[src/rtl/adc_scan_pkg.sv]
// ADC scan controller shared types, frame constants and channel helpers.
// ADC_SCAN_CONT_EN is the optional feature macro used by adc_scan_ctrl.
package adc_scan_pkg;

  typedef enum logic [1:0] {
    IDLE,
    SETUP,
    SHIFT,
    HOLD
  } state_t;

  localparam int FRAME_SCLK = 19;
  localparam int DATA_FIRST = 7;
  localparam int DATA_LAST  = 18;
  localparam int CH_W       = 3;
  localparam int DATA_W     = DATA_LAST - DATA_FIRST + 1;
  localparam int NCH        = 1 << CH_W;
  localparam int PER_W      = $clog2(FRAME_SCLK);

  typedef struct packed {
    logic            hit;
    logic [CH_W-1:0] ch;
  } ch_pick_t;

  // Lowest set mask bit at or above lo; lo == NCH finds nothing.
  function automatic ch_pick_t pick_ch(
    input logic [NCH-1:0] mask,
    input logic [CH_W:0]  lo
  );
    ch_pick_t p;
    p = '0;
    for (int i = NCH - 1; i >= 0; i--) begin
      if (mask[i] && (i >= int'(lo))) begin
        p.hit = 1'b1;
        p.ch  = CH_W'(i);
      end
    end
    return p;
  endfunction

  // Command: start, single-ended, D2, D1, D0, then zeros.
  function automatic logic cmd_bit(
    input logic [PER_W-1:0] per,
    input logic [CH_W-1:0]  ch
  );
    logic b;
    case (per)
      PER_W'(0): b = 1'b1;
      PER_W'(1): b = 1'b1;
      PER_W'(2): b = ch[2];
      PER_W'(3): b = ch[1];
      PER_W'(4): b = ch[0];
      default:   b = 1'b0;
    endcase
    return b;
  endfunction

endpackage

[src/rtl/adc_scan_ctrl_if.sv]
// Serial bus between the scan controller and the ADC.
// The controller owns cs/sclk/din; the ADC returns dout.
interface adc_scan_ctrl_if;

  logic ad_cs;
  logic ad_sclk;
  logic ad_din;
  logic ad_dout;

  modport master (
    output ad_cs,
    output ad_sclk,
    output ad_din,
    input  ad_dout
  );

  modport slave (
    input  ad_cs,
    input  ad_sclk,
    input  ad_din,
    output ad_dout
  );

endinterface

[src/rtl/adc_sclk_gen.sv]
// Serial clock generator: CLK_DIV system clocks per half-period.
// Held low while disabled; strobes mark the clock producing each edge.
module adc_sclk_gen #(
  parameter int CLK_DIV = 4
) (
  input  logic clock,
  input  logic reset,
  input  logic en,
  output logic sclk,
  output logic rise,
  output logic fall
);

  localparam int CW = (CLK_DIV > 1) ? $clog2(CLK_DIV) : 1;

  logic [CW-1:0] cnt;
  logic          wrap;

  assign wrap = en && (cnt == CW'(CLK_DIV - 1));
  assign rise = wrap && !sclk;
  assign fall = wrap && sclk;

  always_ff @(posedge clock or negedge reset) begin
    if (!reset) begin
      cnt  <= '0;
      sclk <= 1'b0;
    end else if (!en) begin
      cnt  <= '0;
      sclk <= 1'b0;
    end else if (wrap) begin
      cnt  <= '0;
      sclk <= ~sclk;
    end else begin
      cnt  <= cnt + 1'b1;
    end
  end

endmodule

[src/rtl/adc_scan_ctrl.sv]
// Multi-channel serial ADC scan controller, one 19-sclk frame per channel.
// Define ADC_SCAN_CONT_EN to add the continuous re-scan input.
module adc_scan_ctrl
  import adc_scan_pkg::*;
#(
  parameter int CLK_DIV  = 4,
  parameter int HOLD_CYC = 8
) (
  input  logic                clock,
  input  logic                reset,
  input  logic                start,
  input  logic [NCH-1:0]      ch_mask,
`ifdef ADC_SCAN_CONT_EN
  input  logic                continuous,
`endif
  adc_scan_ctrl_if.master     adc,
  output logic [DATA_W-1:0]   result_data,
  output logic [CH_W-1:0]     result_ch,
  output logic                result_valid,
  output logic                busy
);

  localparam int TMAX = (CLK_DIV > HOLD_CYC) ? CLK_DIV : HOLD_CYC;
  localparam int TW   = $clog2(TMAX + 1);

  state_t             state;
  logic [NCH-1:0]     mask;
  logic [CH_W-1:0]    ch;
  logic [TW-1:0]      tcnt;
  logic [PER_W-1:0]   per;
  logic [DATA_W-1:0]  sh;
  logic               cs;
  logic               din;
  logic               sclk;
  logic               rise;
  logic               fall;
  ch_pick_t           first;
  ch_pick_t           nxt;
`ifdef ADC_SCAN_CONT_EN
  ch_pick_t           again;
`endif

  assign first = pick_ch(ch_mask, '0);
  assign nxt   = pick_ch(mask, {1'b0, ch} + 1'b1);
`ifdef ADC_SCAN_CONT_EN
  assign again = pick_ch(mask, '0);
`endif

  assign adc.ad_cs   = cs;
  assign adc.ad_din  = din;
  assign adc.ad_sclk = sclk;

  adc_sclk_gen #(
    .CLK_DIV (CLK_DIV)
  ) u_sclk (
    .clock (clock),
    .reset (reset),
    .en    (state == SHIFT),
    .sclk  (sclk),
    .rise  (rise),
    .fall  (fall)
  );

  always_ff @(posedge clock or negedge reset) begin
    if (!reset) begin
      state        <= IDLE;
      mask         <= '0;
      ch           <= '0;
      tcnt         <= '0;
      per          <= '0;
      sh           <= '0;
      cs           <= 1'b1;
      din          <= 1'b0;
      result_data  <= '0;
      result_ch    <= '0;
      result_valid <= 1'b0;
      busy         <= 1'b0;
    end else begin
      result_valid <= 1'b0;
      unique case (state)
        IDLE: begin
          if (start && first.hit) begin
            mask  <= ch_mask;
            ch    <= first.ch;
            busy  <= 1'b1;
            cs    <= 1'b0;
            din   <= cmd_bit('0, first.ch);
            tcnt  <= '0;
            state <= SETUP;
          end
        end
        SETUP: begin
          if (tcnt == TW'(CLK_DIV - 1)) begin
            per   <= '0;
            state <= SHIFT;
          end else begin
            tcnt <= tcnt + 1'b1;
          end
        end
        SHIFT: begin
          if (rise && (per >= PER_W'(DATA_FIRST)))
            sh <= {sh[DATA_W-2:0], adc.ad_dout};
          // din moves on the falling edge, ready for the next rise
          if (fall) begin
            if (per == PER_W'(FRAME_SCLK - 1)) begin
              cs           <= 1'b1;
              din          <= 1'b0;
              result_valid <= 1'b1;
              result_data  <= sh;
              result_ch    <= ch;
              tcnt         <= '0;
              state        <= HOLD;
            end else begin
              per <= per + 1'b1;
              din <= cmd_bit(per + 1'b1, ch);
            end
          end
        end
        HOLD: begin
          if (tcnt == TW'(HOLD_CYC - 1)) begin
            tcnt <= '0;
            if (nxt.hit) begin
              ch    <= nxt.ch;
              cs    <= 1'b0;
              din   <= cmd_bit('0, nxt.ch);
              state <= SETUP;
            end else begin
`ifdef ADC_SCAN_CONT_EN
              if (continuous) begin
                ch    <= again.ch;
                cs    <= 1'b0;
                din   <= cmd_bit('0, again.ch);
                state <= SETUP;
              end else begin
                busy  <= 1'b0;
                state <= IDLE;
              end
`else
              busy  <= 1'b0;
              state <= IDLE;
`endif
            end
          end else begin
            tcnt <= tcnt + 1'b1;
          end
        end
      endcase
    end
  end

endmodule
[src/flat_wrapper.sv]
// flat-port wrapper written by rule: the top's interface ports become plain ports
module adc_scan_ctrl_flat import adc_scan_pkg::*;
#(
  parameter int CLK_DIV  = 4,
  parameter int HOLD_CYC = 8
)
  (clock, reset, start, ch_mask, result_data, result_ch, result_valid, busy, adc_ad_cs, adc_ad_sclk, adc_ad_din, adc_ad_dout);
  adc_scan_ctrl_if adc_i ();
  input  logic clock;
  input  logic reset;
  input  logic start;
  input  logic [NCH-1:0] ch_mask;
  output logic [DATA_W-1:0] result_data;
  output logic [CH_W-1:0] result_ch;
  output logic result_valid;
  output logic busy;
  output wire logic [$bits(adc_i.ad_cs)-1:0] adc_ad_cs;
  output wire logic [$bits(adc_i.ad_sclk)-1:0] adc_ad_sclk;
  output wire logic [$bits(adc_i.ad_din)-1:0] adc_ad_din;
  input wire logic [$bits(adc_i.ad_dout)-1:0] adc_ad_dout;
  assign adc_ad_cs = adc_i.ad_cs;
  assign adc_ad_sclk = adc_i.ad_sclk;
  assign adc_ad_din = adc_i.ad_din;
  assign adc_i.ad_dout = adc_ad_dout;
  adc_scan_ctrl #(.CLK_DIV(CLK_DIV), .HOLD_CYC(HOLD_CYC)) u_core (.clock(clock), .reset(reset), .start(start), .ch_mask(ch_mask), .adc(adc_i), .result_data(result_data), .result_ch(result_ch), .result_valid(result_valid), .busy(busy));
endmodule
[config.mk]
export PLATFORM = asap7
export DESIGN_NAME = adc_scan_ctrl_flat
export DESIGN_NICKNAME = d
export VERILOG_FILES = /design/src/rtl/adc_scan_pkg.sv /design/src/rtl/adc_scan_ctrl_if.sv /design/src/rtl/adc_sclk_gen.sv /design/src/rtl/adc_scan_ctrl.sv /design/src/flat_wrapper.sv
export SDC_FILE = /design/constraint.sdc
export NUM_CORES = 1
export LEC_CHECK = 0
export BUFFER_PORTS_ARGS = -buffer_cell BUFx4_ASAP7_75t_R
export CELL_PAD_IN_SITES_DETAIL_PLACEMENT = 1
export CELL_PAD_IN_SITES_GLOBAL_PLACEMENT = 1
export CORE_MARGIN = 0.75
export CORE_UTILIZATION = 52
export CORNER = TC
export DETAILED_ROUTE_END_ITERATION = 10
export GPL_ROUTABILITY_DRIVEN = 1
export PLACE_DENSITY = 0.84
export SYNTH_ARGS = -nofsm -noshare
export SYNTH_HDL_FRONTEND = slang
export SYNTH_SLANG_ARGS = --single-unit
[constraint.sdc]
# times in ps, capacitances in fF
create_clock -name clock -period 440 [get_ports clock]
set_input_delay 22 -clock clock [delete_from_list [all_inputs] [get_ports clock]]
set_output_delay 22 -clock clock [all_outputs]
set_load 1 [all_outputs]
Word level (Yosys, flattened, before mapping)
Cells that the tools add are included.

$add $sub $neg: 4. Magnitude comparators: 9. Equality and inequality tests: 21. Mux-type cells: 60. Bitwise logic cells: 1. Reduce and logical (&&, ||, !) cells: 30.

Operators by type and width (count): 4-bit 2-to-1 mux (21); 1-bit 2-to-1 mux (18); 3-bit by 4-bit greater-or-equal comparator with 1-bit output, first input constant (4); 4-bit one-hot mux with 4 select lines (1); 4-bit AND reduction (4); 5-bit 2-to-1 mux (3); 2-bit 2-to-1 mux (7); 2-bit by 1-bit != test with 1-bit output, second input constant (7); 1-bit logical AND (13); 5-bit by 2-bit equality test with 1-bit output, second input constant (2); 5-bit one-hot mux with 2 select lines (1); 5-bit AND reduction (2); 3-bit 2-to-1 mux (3); 1-bit by 4-bit greater-or-equal comparator with 1-bit output, first input constant (2); 2-bit by 4-bit greater-or-equal comparator with 1-bit output, first input constant (2); 2-bit one-hot mux with 4 select lines (1); 2-bit equality test, second input constant (3); 2-bit != test, second input constant (3); 1-bit one-hot mux with 3 select lines (2); 3-bit one-hot mux with 2 select lines (1); 6-bit AND reduction (1); 5-bit by 1-bit adder with 5-bit output, second input constant (1); 5-bit by 1-bit equality test with 1-bit output, second input constant (1); 5-bit by 3-bit equality test with 1-bit output, second input constant (1); other kinds (19) (21).

Register bits: 56. Bits of input ports: 12. Logic and storage cells: 139.

Logic depth before layout (Yosys ltp)
Gate-level depths: netlist of run 1.

Depth in word-level cells: 14. Depth in mapped cells: 9.

Cells and area by module
From an unflattened synthesis of run 1, not the netlist that was laid out.

Cells, all modules: 314. Area total of the unflattened synthesis: 43.871 um^2.

Modules (own cells, without submodules): adc_scan_ctrl (instances 1, cells each 300, area each 41.626 um^2, sequential area each 19.712 um^2); adc_sclk_gen (instances 1, cells each 14, area each 2.245 um^2, sequential area each 1.137 um^2).

Worst setup path after synthesis of run 1
No wires, ideal clock.

Kind: reg-to-reg. Start point: register u_core.state[0]. End point: register u_core.per[3]. Arrival time: 262.7 ps. Required time: 411.7 ps. Slack: 149.0 ps. Cell stages (with the launch flop): 8. Buffers on the path: 1. Clock period less this slack: 291.0 ps. Cells stage by stage: DFFASRHQNx1 OR3x1 OR4x1 BUFx6f OAI21x1 NAND3x1 OR3x1 OAI21x1.

Cells in the longest elaborated chain, start to end: 5. Elaborated cells between the ends (all ways): 10. Those cells by class: eq/ne (5); mux (1); reduce/logical (4).

RTL lines: from (decl) (line adc_scan_ctrl.sv:26) `state_t state;`; from (signal assigned) (line adc_scan_ctrl.sv:66) `state <= IDLE;`; from (signal assigned) (line adc_scan_ctrl.sv:89) `state <= SETUP;`; from (signal assigned) (line adc_scan_ctrl.sv:95) `state <= SHIFT;`; 2-bit equality test (line adc_scan_ctrl.sv:58, adc_scan_ctrl.sv:80); 1-bit logical AND (line adc_sclk_gen.sv:19) `assign wrap = en && (cnt == CW'(CLK_DIV - 1));`; 1-bit logical AND (line adc_sclk_gen.sv:21) `assign fall = wrap && sclk;`; 2-bit by 1-bit != test with 1-bit output (no source line); 4-bit AND reduction (no source line); to (signal assigned) (line adc_scan_ctrl.sv:114) `per <= per + 1'b1;`; to (decl) (line adc_scan_ctrl.sv:30) `logic [PER_W-1:0] per;`.

Parallel ways exist; a longest one is shown, timed or not. A chain may end at the register's enable or synchronous reset.

Worst setup path in the final report of run 1
Same ends and word-level chain as after synthesis.

==> key figures, run 1 <==
Critical path
  – Critical path, cell by cell: OR3x1 > OR4x1 > OAI21x1 > NAND3x1 > OR3x1 > OAI21x1
  – WP depth: 6
  – Setup CP Type: flop to flop
  – Reg2Reg Capture Point: u_core.per[3]
  – Critical Path Start: u_core.state[0]
  – Crit path max-delay cell type: DFFASRHQNx1
  – Cell family contributing the most delay on the critical path: simple AND/OR/NAND/NOR gates
  – Reg2reg start: u_core.state[0]
  – CP endpoint kind: flop
  – Critical Path RT: 480 ps
  – Worst-case reg-to-reg path depth: 6
  – CP peak stage delay: 125 ps
  – Worst endpoint data arrival time: 393 ps
  – Max FO, Critical Path: 15
  – Worst path bufs/invs: 0
  – Startpoint Class: flop
  – Worst reg2reg setup slack: 88 ps

Synthesis
  – Synth warnings: 1
  – Async SR Flop Fraction: 100.0%
  – Area share of xor/xnor cells in the synthesized design: 0.3597%
  – Area share of fa/ha/maj cells after synthesis: 0%
  – Post-synthesis simple-gate area fraction: 20.67%
  – Compound-Gate Fraction of Synth Area: 24.53%
  – Cell type with the largest total area after synthesis: DFFASRHQNx1
  – Cells after Synth: 314
  – Cell area after synthesis: 44.59 um^2
  – Yosys cell types: 34
  – Synth Register Bits: 55
  – Ranking of synthesized cells by area: DFFASRHQNx1, OA21x2, AO21x1, AOI21x1, NAND2x1
  – Top_reg_cell synth: DFFASRHQNx1
  – Largest family of logic cells by synthesized area: compound AO/OA/AOI/OAI gates
  – Area share of the largest cell type after synthesis: 46.76%
  – Synthesized area per cell: 0.1420 um^2
  – Register area share after synthesis: 46.76%

Placed design
  – Placed Cells: 452
  – GPL Wtd Cong: 0.5367
  – Port Buffers: 31
  – Pre-CTS setup slack: 96.65 ps
  – DP HPWL: 607.8 um

Clock tree
  – CTS Root Cell: BUFx2
  – Post-CTS setup buffers: 0
  – Worst skew pair latency: 63 ps
  – CTS clk-pin slew, worst paths: 54 ps
  – Number of gates resized after cts: 0
  – Clock Sinks: 55
  – Hold-fix buffers, CTS: 20
  – Total CTS buffers: 5
  – CTS tree: done
  – Clock tree buffer depth: 2
  – H-tree depth: 2

GRT
  – GRT Total Usage: 9.826%
  – First-pass GRT wire length: 1.447 mm
  – Number of global-route vias before repair: 3060
  – Global route overflow: 0
  – Largest net degree at the start of global routing: 44

Routing
  – Vias: 3118
  – ANT nets after route: 0
  – M3 wire length: 480 um
  – Routed len/inst: 1.788 um
  – Vias per cell: 6.496
  – DRC Markers: 0
  – Routed WL: 858 um
  – Drt pass-1 iters: 2
  – WL M4: 51 um
  – M2 wire length: 307 um
  – Initial DRC count: 86

STA
  – Final Cycle Share: 80.10%
  – Final Max Tran Viols: 0
  – Max Fclk: 2837 MHz
  – Final setup viols: 0
  – Final setup TNS: 0 ps
  – RSZ-0062 raised after global routing: no
  – Final min period: 352.4 ps
  – PnR worst setup slack: 87.55 ps
  – Transition time of the tightest slew-check pin: 193.9 ps
  – Setup Skew: 8.532 ps
  – Fin. Hold Viols: 0
  – Slew HR: 39.42%

Power
  – Power Dens Cells: 8661 mW/mm^2
  – Worst VDD drop: 2835 uV
  – Leak: 39.09 nW

Run status
  – Status: finished clean

Layout
  – Fillers: 672
  – Fin nets: 423
  – Share of layout cells above drive strength 1: 27.67%
  – Fin util: 62.69%
  – Area growth from synthesis to layout: 19.19%
  – Layout Cells excl Fill: 480
  – Antenna cells: 0

Die
  – Initial core utilization: 52.60%
  – DIE HEIGHT: 10.76 um
  – I/O pin total: 32
  – Chip width: 10.76 um
  – Die area: 115.8 um^2
  – Core area: 84.77 um^2
  – Rows: 34

Min path
  – Worst min path class: input pin to async pin

Run
  – Max cap viols: 0
stage by stage:
step           hold WS (ps)  area [um^2]  power (mW)
6_report              1.166        53.14      0.4603
3_3_place_gp          52.99        50.69      0.3800
3_5_place_dp          54.66        50.69      0.3835
5_1_grt              0.1474        53.14      0.4779
2_1_floorplan        -4.668        46.95      0.3682
4_1_cts               1.051        53.14      0.4597
cells in the mapped netlist, drive strengths merged (6+ instances only):
master and count:
AND3 7, OA21 27, INV 41, BUF 17, AND2 12, OAI21 13, NOR2 23, NAND2 23
AOI21 18, DFFASRHQN 55, AO21 29, AND4 6, OR3 11
power by group:
group,internal [mW],switching [mW]
sequential,0.137,0.0491
combinational,0.0926,0.104
clock,0.0248,0.0524
total,0.255,0.205
cell usage in the layout (no fill, tap or decap), drive strengths merged:
master / count
INV: 42
AND5: 1
OA31: 1
AND4: 6
AO22: 2
AOI21: 18
BUF: 59
OR2: 4
AO221: 3
AO31: 1
AND3: 7
OR4: 4
OR3: 11
NOR3: 1
AOI211: 1
TIEHI: 55
XOR2: 1
NAND3: 2
OAI21: 13
NOR2: 23
CKINVDC: 1
AO21: 29
OR5: 4
DFFASRHQN: 55
AO32: 3
NAND2: 23
AND2: 12
OA211: 3
OA21: 27
state kept, by name, summed over array words and instances, names as in the netlist:
| register | count |
|---|---|
| u_core.mask | 7 |
| u_core.sh | 12 |
| u_core.result_data | 12 |
| u_core.result_valid | 1 |
| u_core.ch | 3 |
| u_core.busy | 1 |
| u_core.adc.ad_din | 1 |
| u_core.u_sclk.cnt | 2 |
| u_core.per | 5 |
| u_core.u_sclk.sclk | 1 |
| u_core.tcnt | 4 |
| u_core.adc.ad_cs | 1 |
| u_core.state | 2 |
| u_core.result_ch | 3 |
worst register-to-register path, delay by kind of cell, from the launching register on:
kind               cells  stage delay [ps]
DFF                    1              125
AOI/OAI and AO/OA      2               41
and+or+nand+nor        4              166
per-layer routing:
metal  GRT usage (%)  vias up  share of wire, %
M6                 0        0                 0
M1                 -     1198                 -
M3             22.75      114                56
M2             20.68     1786                36
M7                 0        -                 0
M4             2.010       20               5.9
M5             1.941        0               2.0
cells by family after synthesis:
kind of cell	after synthesis
xor gates and xnor gates	1
AOI/OAI and AO/OA	101
buffers and inverters	58
and+or+nand+nor	98
other	1
DFF	55
worst max-delay path by stage:
stage,to,slack (ps)
6_report,u_core.per[3],88
5_1_grt,u_core.per[3],76
4_1_cts,u_core.per[3],90
3_5_place_dp,u_core.per[3],97
3_3_place_gp,u_core.per[3],103
2_1_floorplan,u_core.per[3],149
final cells by class:
type | count | area (um^2) | share of cell area (%)
sequential | 55 | 20.85 | 39.23
inverter | 41 | 1.808 | 3.402
clock inverter | 2 | 0.4228 | 0.7956
timing repair buffer | 53 | 4.797 | 9.026
clock buffer | 6 | 0.5686 | 1.070
tie | 55 | 2.406 | 4.527
multi-input combinational | 200 | 20.31 | 38.22
tap | 68 | 1.983 | 3.731
No activity file was read; power rests on OpenSTA's default activity.
==> run 2, diff against run 1 <==
--- a/config.mk
+++ b/config.mk
@@ -9,11 +9,11 @@
 export CELL_PAD_IN_SITES_DETAIL_PLACEMENT = 1
 export CELL_PAD_IN_SITES_GLOBAL_PLACEMENT = 1
 export CORE_MARGIN = 0.75
-export CORE_UTILIZATION = 52
+export CORE_UTILIZATION = 48
 export CORNER = TC
 export DETAILED_ROUTE_END_ITERATION = 10
 export GPL_ROUTABILITY_DRIVEN = 1
-export PLACE_DENSITY = 0.84
+export PLACE_DENSITY = 0.78
 export SYNTH_ARGS = -nofsm -noshare
 export SYNTH_HDL_FRONTEND = slang
 export SYNTH_SLANG_ARGS = --single-unit
==> constraint.sdc (replaced) <==
# times in ps, capacitances in fF
create_clock -name clock -period 340 [get_ports clock]
set_input_delay 17 -clock clock [delete_from_list [all_inputs] [get_ports clock]]
set_output_delay 17 -clock clock [all_outputs]
set_load 1 [all_outputs]
==> key figures, run 2 (synthesis results as in run 1) <==
Run status
  – Status: finished clean (unchanged)

Min path
  – Worst min path class: input pin to async pin (unchanged)

Power
  – Net Sw Frac: 43.64% (was 44.64%)
  – Clock power share: 15.4% (was 16.8%)
  – Tot Pwr: 0.6002 mW (was 0.4603 mW)
  – P_sw: 0.2619 mW (was 0.2055 mW)
  – Comb pwr share: 47.1% (was 42.7%)
  – Power Dens Cells: 11180 mW/mm^2 (was 8661 mW/mm^2)
  – Leak: 40.27 nW (was 39.09 nW)
  – Worst VDD drop: 2614 uV (was 2835 uV)
  – Internal Power: 0.3383 mW (was 0.2548 mW)
  – Reg power frac: 37.6% (was 40.5%)

Clock tree
  – Post-CTS setup buffers: 0 (unchanged)
  – CTS clk-pin slew, worst paths: 48 ps (was 54 ps)
  – CTS tree: done (unchanged)
  – Total CTS buffers: 5 (unchanged)
  – H-tree depth: 2 (unchanged)
  – CTS Root Cell: BUFx2 (unchanged)
  – Worst skew pair latency: 60 ps (was 63 ps)
  – Clock tree buffer depth: 2 (unchanged)
  – Clock Sinks: 55 (unchanged)

GRT
  – M4 Usage GRT: 1.897% (was 2.010%)
  – M2 GRT Util: 19.19% (was 20.68%)
  – GRT busiest layer: M2 (was M3)
  – First-pass GRT wire length: 1.402 mm (was 1.447 mm)
  – Largest net degree at the start of global routing: 55 (was 44)
  – Global route overflow: 0 (unchanged)
  – Number of global-route vias before repair: 3076 (was 3060)
  – M3 global-route usage: 18.66% (was 22.75%)
  – GRT Total Usage: 8.579% (was 9.826%)

Routing
  – Vias per cell: 6.390 (was 6.496)
  – Vias: 3131 (was 3118)
  – ANT nets after route: 0 (unchanged)
  – Routed WL: 825 um (was 858 um)
  – Initial DRC count: 39 (was 86)
  – Drt pass-1 iters: 2 (unchanged)
  – DRC Markers: 0 (unchanged)
  – Routed len/inst: 1.684 um (was 1.788 um)

Layout
  – Commonest cells after routing, fill and taps aside: DFFASRHQNx1, TIEHIx1, INVx1 (unchanged)
  – Antenna cells: 0 (unchanged)
  – Fin nets: 431 (was 423)
  – Area growth from synthesis to layout: 20.40% (was 19.19%)
  – Largest regs: u_core.result_data: 12 flops, u_core.sh: 12 flops, u_core.mask: 7 flops (unchanged)
  – Share of layout cells above drive strength 1: 29.05% (was 27.67%)

STA
  – Final setup TNS: 0 ps (unchanged)
  – Max Fclk: 3286 MHz (was 2837 MHz)
  – Fin. Hold Viols: 0 (unchanged)
  – Final Max Tran Viols: 0 (unchanged)
  – Final setup viols: 0 (unchanged)
  – Transition time of the tightest slew-check pin: 248.2 ps (was 193.9 ps)
  – Final min period: 304.4 ps (was 352.4 ps)
  – Slew HR: 22.44% (was 39.42%)
  – Final Cycle Share: 89.52% (was 80.10%)
  – RSZ-0062 raised after global routing: no (unchanged)
  – Setup Skew: 6.665 ps (was 8.532 ps)

Critical path
  – Startpoint Class: flop (unchanged)
  – Cell family contributing the most delay on the critical path: simple AND/OR/NAND/NOR gates (unchanged)
  – Critical path, cell by cell: BUFx3 > NAND2x2 > OR5x1 > AND2x2 > AOI21x1 (was OR3x1 > OR4x1 > OAI21x1 > NAND3x1 > OR3x1 > OAI21x1)
  – Worst endpoint data arrival time: 345 ps (was 393 ps)
  – CP endpoint kind: flop (unchanged)
  – Setup CP Type: flop to flop (unchanged)
  – CP peak stage delay: 92 ps (was 125 ps)
  – Worst path bufs/invs: 1 (was 0)
  – Crit path max-delay cell type: DFFASRHQNx1 (unchanged)
  – Critical Path RT: 381 ps (was 480 ps)
  – Max FO, Critical Path: 11 (was 15)

Run
  – Max cap viols: 0 (unchanged)

Die
  – I/O pin total: 32 (unchanged)
  – DIE HEIGHT: 11.14 um (was 10.76 um)
  – Die area: 124.0 um^2 (was 115.8 um^2)
  – Core area: 90.83 um^2 (was 84.77 um^2)
  – Initial core utilization: 49.09% (was 52.60%)
  – Rows: 35 (was 34)
  – Chip width: 11.14 um (was 10.76 um)

Placed design
  – GPL Wtd Cong: 0.5196 (was 0.5367)
  – Port Buffers: 31 (unchanged)
  – DP HPWL: 588.7 um (was 607.8 um)
-- run 2: cell count changes in the layout (fill, tap and decap cells not counted), sizes merged --
| cell | delta |
|---|---|
| CKINVDC | -1 |
| BUF | +9 |
-- run 2: per-stage QoR --
step	hold WS (ps)	util, %	worst slack (ps)	std cells	instance area [um^2]
floorplan	-9.668	-	48.98	368	46.95
global placement	46.75	56.61	46.13	461	51.42
detailed placement	46.21	56.61	39.41	461	51.42
CTS	6.358	59.10	35.01	490	53.68
global route	6.257	59.10	25.00	490	53.68
finish	8.261	59.10	35.65	490	53.68
-- run 2: path summary, 6_finish.rpt --
| kind | from | end | slack [ps] | cells past startpoint |
|---|---|---|---|---|
| worst max-delay path | u_core.state[0] | u_core.sh[6] | 36 | 5 |
| worst max register to register | u_core.state[0] | u_core.sh[6] | 36 | 5 |
| worst min-delay path | reset | u_core.adc.ad_cs | 8 | 5 |
| max in group asynchronous | reset | u_core.mask[6] | 214 | 5 |
| worst min register to register | u_core.sh[6] | u_core.sh[7] | 56 | 1 |
| min in group clock | adc_ad_dout | u_core.sh[0] | 9 | 4 |
-- run 2: power groups by stage --
stage	registers, mW	logic, mW	clock network (mW)
final	0.225	0.283	0.0922
after global routing	0.229	0.297	0.0981
after CTS	0.226	0.281	0.0940
after detailed placement	0.231	0.276	0
after global placement	0.230	0.274	0
after floorplan	0.214	0.262	0
-- run 2: routing by layer --
layer | part of all wire (%) | wire, um
M4 | 6.7 | 55
M5 | 2.1 | 17
M6 | 0 | 0
M2 | 38 | 313
M3 | 53 | 438
M7 | 0 | 0
-- run 2: worst reg2reg max path, stage delays in order (launching register included) --
cell and delay [ps]:
DFFASRHQNx1 92, BUFx3 42, NAND2x2 22, OR5x1 79, AND2x2 39, AOI21x1 12
-- run 2: layout make-up --
cell class,instances,area [um^2]
fill,694,37.15
multi-input combinational,200,20.31
sequential,55,20.85
inverter,41,1.808
timing repair buffer,61,5.540
clock inverter,1,0.08748
clock buffer,7,0.6415
tie,55,2.406
tap,70,2.041
-- run 2: repair_timing --
action	CTS	global route
endpoints found under the hold margin	63	0
hold buffers	21	0
resized for setup	0	0
==> run 3, diff against run 2 <==
--- a/config.mk
+++ b/config.mk
@@ -5,6 +5,7 @@
 export SDC_FILE = /design/constraint.sdc
 export NUM_CORES = 1
 export LEC_CHECK = 0
+export ABC_AREA = 1
 export BUFFER_PORTS_ARGS = -buffer_cell BUFx4_ASAP7_75t_R
 export CELL_PAD_IN_SITES_DETAIL_PLACEMENT = 1
 export CELL_PAD_IN_SITES_GLOBAL_PLACEMENT = 1
@@ -13,7 +14,7 @@
 export CORNER = TC
 export DETAILED_ROUTE_END_ITERATION = 10
 export GPL_ROUTABILITY_DRIVEN = 1
-export PLACE_DENSITY = 0.78
+export PLACE_DENSITY = 0.79
 export SYNTH_ARGS = -nofsm -noshare
 export SYNTH_HDL_FRONTEND = slang
 export SYNTH_SLANG_ARGS = --single-unit
==> key figures, run 3 <==
Routing
  – Vias: 3132 (was 3131)
  – Initial DRC count: 52 (was 39)
  – WL M4: 37 um (was 55 um)
  – M2 wire length: 331 um (was 313 um)
  – Drt pass-1 iters: 3 (was 2)
  – DRC Markers: 0 (unchanged)
  – ANT nets after route: 0 (unchanged)
  – Vias per cell: 5.800 (was 6.390)
  – Routed WL: 811 um (was 825 um)
  – M3 wire length: 429 um (was 438 um)
  – Routed len/inst: 1.502 um (was 1.684 um)

STA
  – Max Fclk: 3207 MHz (was 3286 MHz)
  – Setup Skew: 7.851 ps (was 6.665 ps)
  – RSZ-0062 raised after global routing: no (unchanged)
  – Slew HR: 22.29% (was 22.44%)
  – PnR worst setup slack: 28.17 ps (was 35.65 ps)
  – Min Hold Slack: 10.52 ps (was 8.261 ps)
  – Transition time of the tightest slew-check pin: 248.7 ps (was 248.2 ps)
  – Final min period: 311.8 ps (was 304.4 ps)
  – Final setup TNS: 0 ps (unchanged)
  – Final setup viols: 0 (unchanged)
  – Fin. Hold Viols: 0 (unchanged)
  – Final Max Tran Viols: 0 (unchanged)
  – Final Cycle Share: 91.72% (was 89.52%)

Die
  – I/O pin total: 32 (unchanged)
  – Core area: 96.05 um^2 (was 90.83 um^2)
  – Die area: 130.2 um^2 (was 124.0 um^2)
  – Chip width: 11.41 um (was 11.14 um)
  – Initial core utilization: 49.07% (was 49.09%)
  – DIE HEIGHT: 11.41 um (was 11.14 um)
  – Rows: 36 (was 35)

Critical path
  – CP peak stage delay: 107 ps (was 92 ps)
  – Most used cell, CP: NAND2x1
  – Worst-case reg-to-reg path depth: 7 (was 5)
  – Cell family contributing the most delay on the critical path: simple AND/OR/NAND/NOR gates (unchanged)
  – CP endpoint kind: flop (unchanged)
  – Worst path bufs/invs: 1 (unchanged)
  – Worst endpoint data arrival time: 357 ps (was 345 ps)
  – Critical Path RT: 385 ps (was 381 ps)
  – Reg2Reg Capture Point: u_core.per[2] (was u_core.sh[6])
  – Setup CP Type: flop to flop (unchanged)
  – Startpoint Class: flop (unchanged)
  – Worst reg2reg setup slack: 28 ps (was 36 ps)
  – Max FO, Critical Path: 8 (was 11)
  – Reg2reg start: u_core.state[0] (unchanged)
  – Critical path, cell by cell: INVx3 > NAND2x1 > OR3x2 > NAND2x1 > AND2x4 > NAND2x1 > NAND2x1 (was BUFx3 > NAND2x2 > OR5x1 > AND2x2 > AOI21x1)
  – Crit path max-delay cell type: DFFASRHQNx1 (unchanged)

Synthesis
  – Yosys cell types: 29 (was 34)
  – Cell type with the largest total area after synthesis: DFFASRHQNx1 (unchanged)
  – Synthesized area per cell: 0.1332 um^2 (was 0.1420 um^2)
  – Top_reg_cell synth: DFFASRHQNx1 (unchanged)
  – Cell area after synthesis: 47.14 um^2 (was 44.59 um^2)
  – Area share of the largest cell type after synthesis: 44.23% (was 46.76%)
  – Async SR Flop Fraction: 100.0% (unchanged)
  – Synth Register Bits: 55 (unchanged)
  – Synth warnings: 1 (unchanged)
  – Top cells by count, synth: NOR2x1, INVx1, DFFASRHQNx1, AO21x1, NAND2x1 (was DFFASRHQNx1, INVx1, AO21x1, OA21x2)
  – Register area share after synthesis: 44.23% (was 46.76%)
  – Most frequent cell after synthesis: NOR2x1 (was DFFASRHQNx1)
  – Cells after Synth: 354 (was 314)
  – Ranking of synthesized cells by area: DFFASRHQNx1, NOR2x1, AO21x1, INVx1, NAND2x1 (was DFFASRHQNx1, OA21x2, AO21x1, AOI21x1, NAND2x1)

Run
  – Max cap viols: 0 (unchanged)

Run status
  – Status: finished clean (unchanged)

Layout
  – Fin nets: 479 (was 431)
  – Commonest cells after routing, fill and taps aside: NOR2x1, INVx1, DFFASRHQNx1, TIEHIx1, AO21x1 (was DFFASRHQNx1, TIEHIx1, INVx1)
  – Area growth from synthesis to layout: 21.03% (was 20.40%)
  – Largest regs: u_core.result_data: 12 flops, u_core.sh: 12 flops, u_core.mask: 7 flops (unchanged)
  – Leading cell type in the layout, fill and taps excluded: NOR2x1
  – Layout Cells excl Fill: 540 (was 490)
  – Antenna cells: 0 (unchanged)
  – Share of layout cells above drive strength 1: 23.08% (was 29.05%)

Clock tree
  – CTS tree: done (unchanged)
  – Total CTS buffers: 5 (unchanged)
  – H-tree depth: 2 (unchanged)
  – CTS Root Cell: BUFx2 (unchanged)
  – Clock Sinks: 55 (unchanged)
  – Worst skew pair latency: 61 ps (was 60 ps)
  – Clock tree buffer depth: 2 (unchanged)
  – CTS clk-pin slew, worst paths: 52 ps (was 48 ps)
  – Number of gates resized after cts: 0 (unchanged)

GRT
  – Largest net degree at the start of global routing: 55 (unchanged)
  – Global route overflow: 0 (unchanged)
  – Number of global-route vias before repair: 3186 (was 3076)
  – First-pass GRT wire length: 1.404 mm (was 1.402 mm)
  – GRT Total Usage: 7.962% (was 8.579%)

Placed design
  – DP HPWL: 609.8 um (was 588.7 um)
  – Pre-CTS setup slack: 36.37 ps (was 39.41 ps)
  – Placed Cells: 509 (was 461)
  – Port Buffers: 31 (unchanged)
  – GPL Wtd Cong: 0.5230 (was 0.5196)

Power
  – Power Dens Cells: 4393 mW/mm^2 (was 11180 mW/mm^2)
  – Leak: 47.47 nW (was 40.27 nW)
  – Worst VDD drop: 2656 uV (was 2614 uV)

Min path
  – Worst hold path endpoint: u_core.mask[1]
  – Hold Path Origin: ch_mask[1]
  – Worst Hold Depth: 4
  – Worst min path class: input pin to flop (was input pin to async pin)
==> run 3: cell count changes after synthesis, sizes merged, moves of 7 or more <==
cell   before  now
NOR2       23   67
INV        41   65
OA21       27    8
AO21       29   41
OAI21      13   23
NAND2      23   32
BUF        17    9
OR3        11    4
==> run 3: cell type report <==
type / count / area, um^2
flip-flops and latches: 55 / 20.85
well taps: 72 / 2.100
fillers: 748 / 39.00
clock inverters: 2 / 0.4374
inverters: 65 / 2.989
multi-input cells: 224 / 22.07
repair buffers: 61 / 5.628
tie cells: 55 / 2.406
clock buffers: 6 / 0.5686
==> run 3: stage by stage <==
stage / total power [mW] / util (%) / area, um^2
final: 0.2506 / 59.40 / 57.05
after global routing: 0.2601 / 59.40 / 57.05
after CTS: 0.2528 / 59.40 / 57.05
after detailed placement: 0.1532 / 56.60 / 54.37
after global placement: 0.1530 / 56.60 / 54.37
after floorplan: 0.1435 / - / 49.50
==> run 3: what timing repair did <==
action                                 in CTS  in global routing
hold buffers                               23                  0
setup buffers                               0                  0
setup endpoints to repair                   0                  0
endpoints found under the hold margin      64                  0
==> run 3: metal layers <==
| metal | global-route usage, % | share of wire (%) |
|---|---|---|
| M7 | 0 | 0 |
| M6 | 0 | 0 |
| M5 | 1.560 | 1.6 |
| M4 | 1.744 | 4.6 |
| M3 | 17.15 | 53 |
| M2 | 18.13 | 41 |
==> run 3: cell families after synthesis <==
logic type | count (synthesis) | synth area share [%]
buffers and inverters | 74 | 8.846
xor gates and xnor gates | 2 | 0.6805
DFF | 55 | 44.23
other | 1 | 0.09279
AOI/OAI and AO/OA | 91 | 20.11
and+or+nand+nor | 131 | 26.04
==> run 3: tightest hold or removal path, stage by stage <==
cell	delay, ps
BUFx2	15
BUFx4	26
BUFx2	19
AO21x1	19
==> run 3: worst max-delay path by stage <==
| stage | start | endpoint | slack, ps | cells after the start |
|---|---|---|---|---|
| after floorplan | u_core.per[0] | u_core.tcnt[1] | 58 | 7 |
| after global placement | u_core.state[0] | u_core.per[2] | 44 | 7 |
| after detailed placement | u_core.state[0] | u_core.per[2] | 36 | 7 |
| after CTS | u_core.state[0] | u_core.per[2] | 28 | 7 |
| after global routing | u_core.state[0] | u_core.per[2] | 16 | 7 |
| final | u_core.state[0] | u_core.per[2] | 28 | 7 |
==> run 3: power breakdown <==
| part | total (mW) | internal [mW] | leakage (nW) | switching, mW |
|---|---|---|---|---|
| combinational | 0.0295 | 0.0120 | 37.9 | 0.0176 |
| clock | 0.0977 | 0.0320 | 0.927 | 0.0657 |
| sequential | 0.123 | 0.121 | 8.70 | 0.00213 |
| total | 0.251 | 0.165 | 47.5 | 0.0853 |
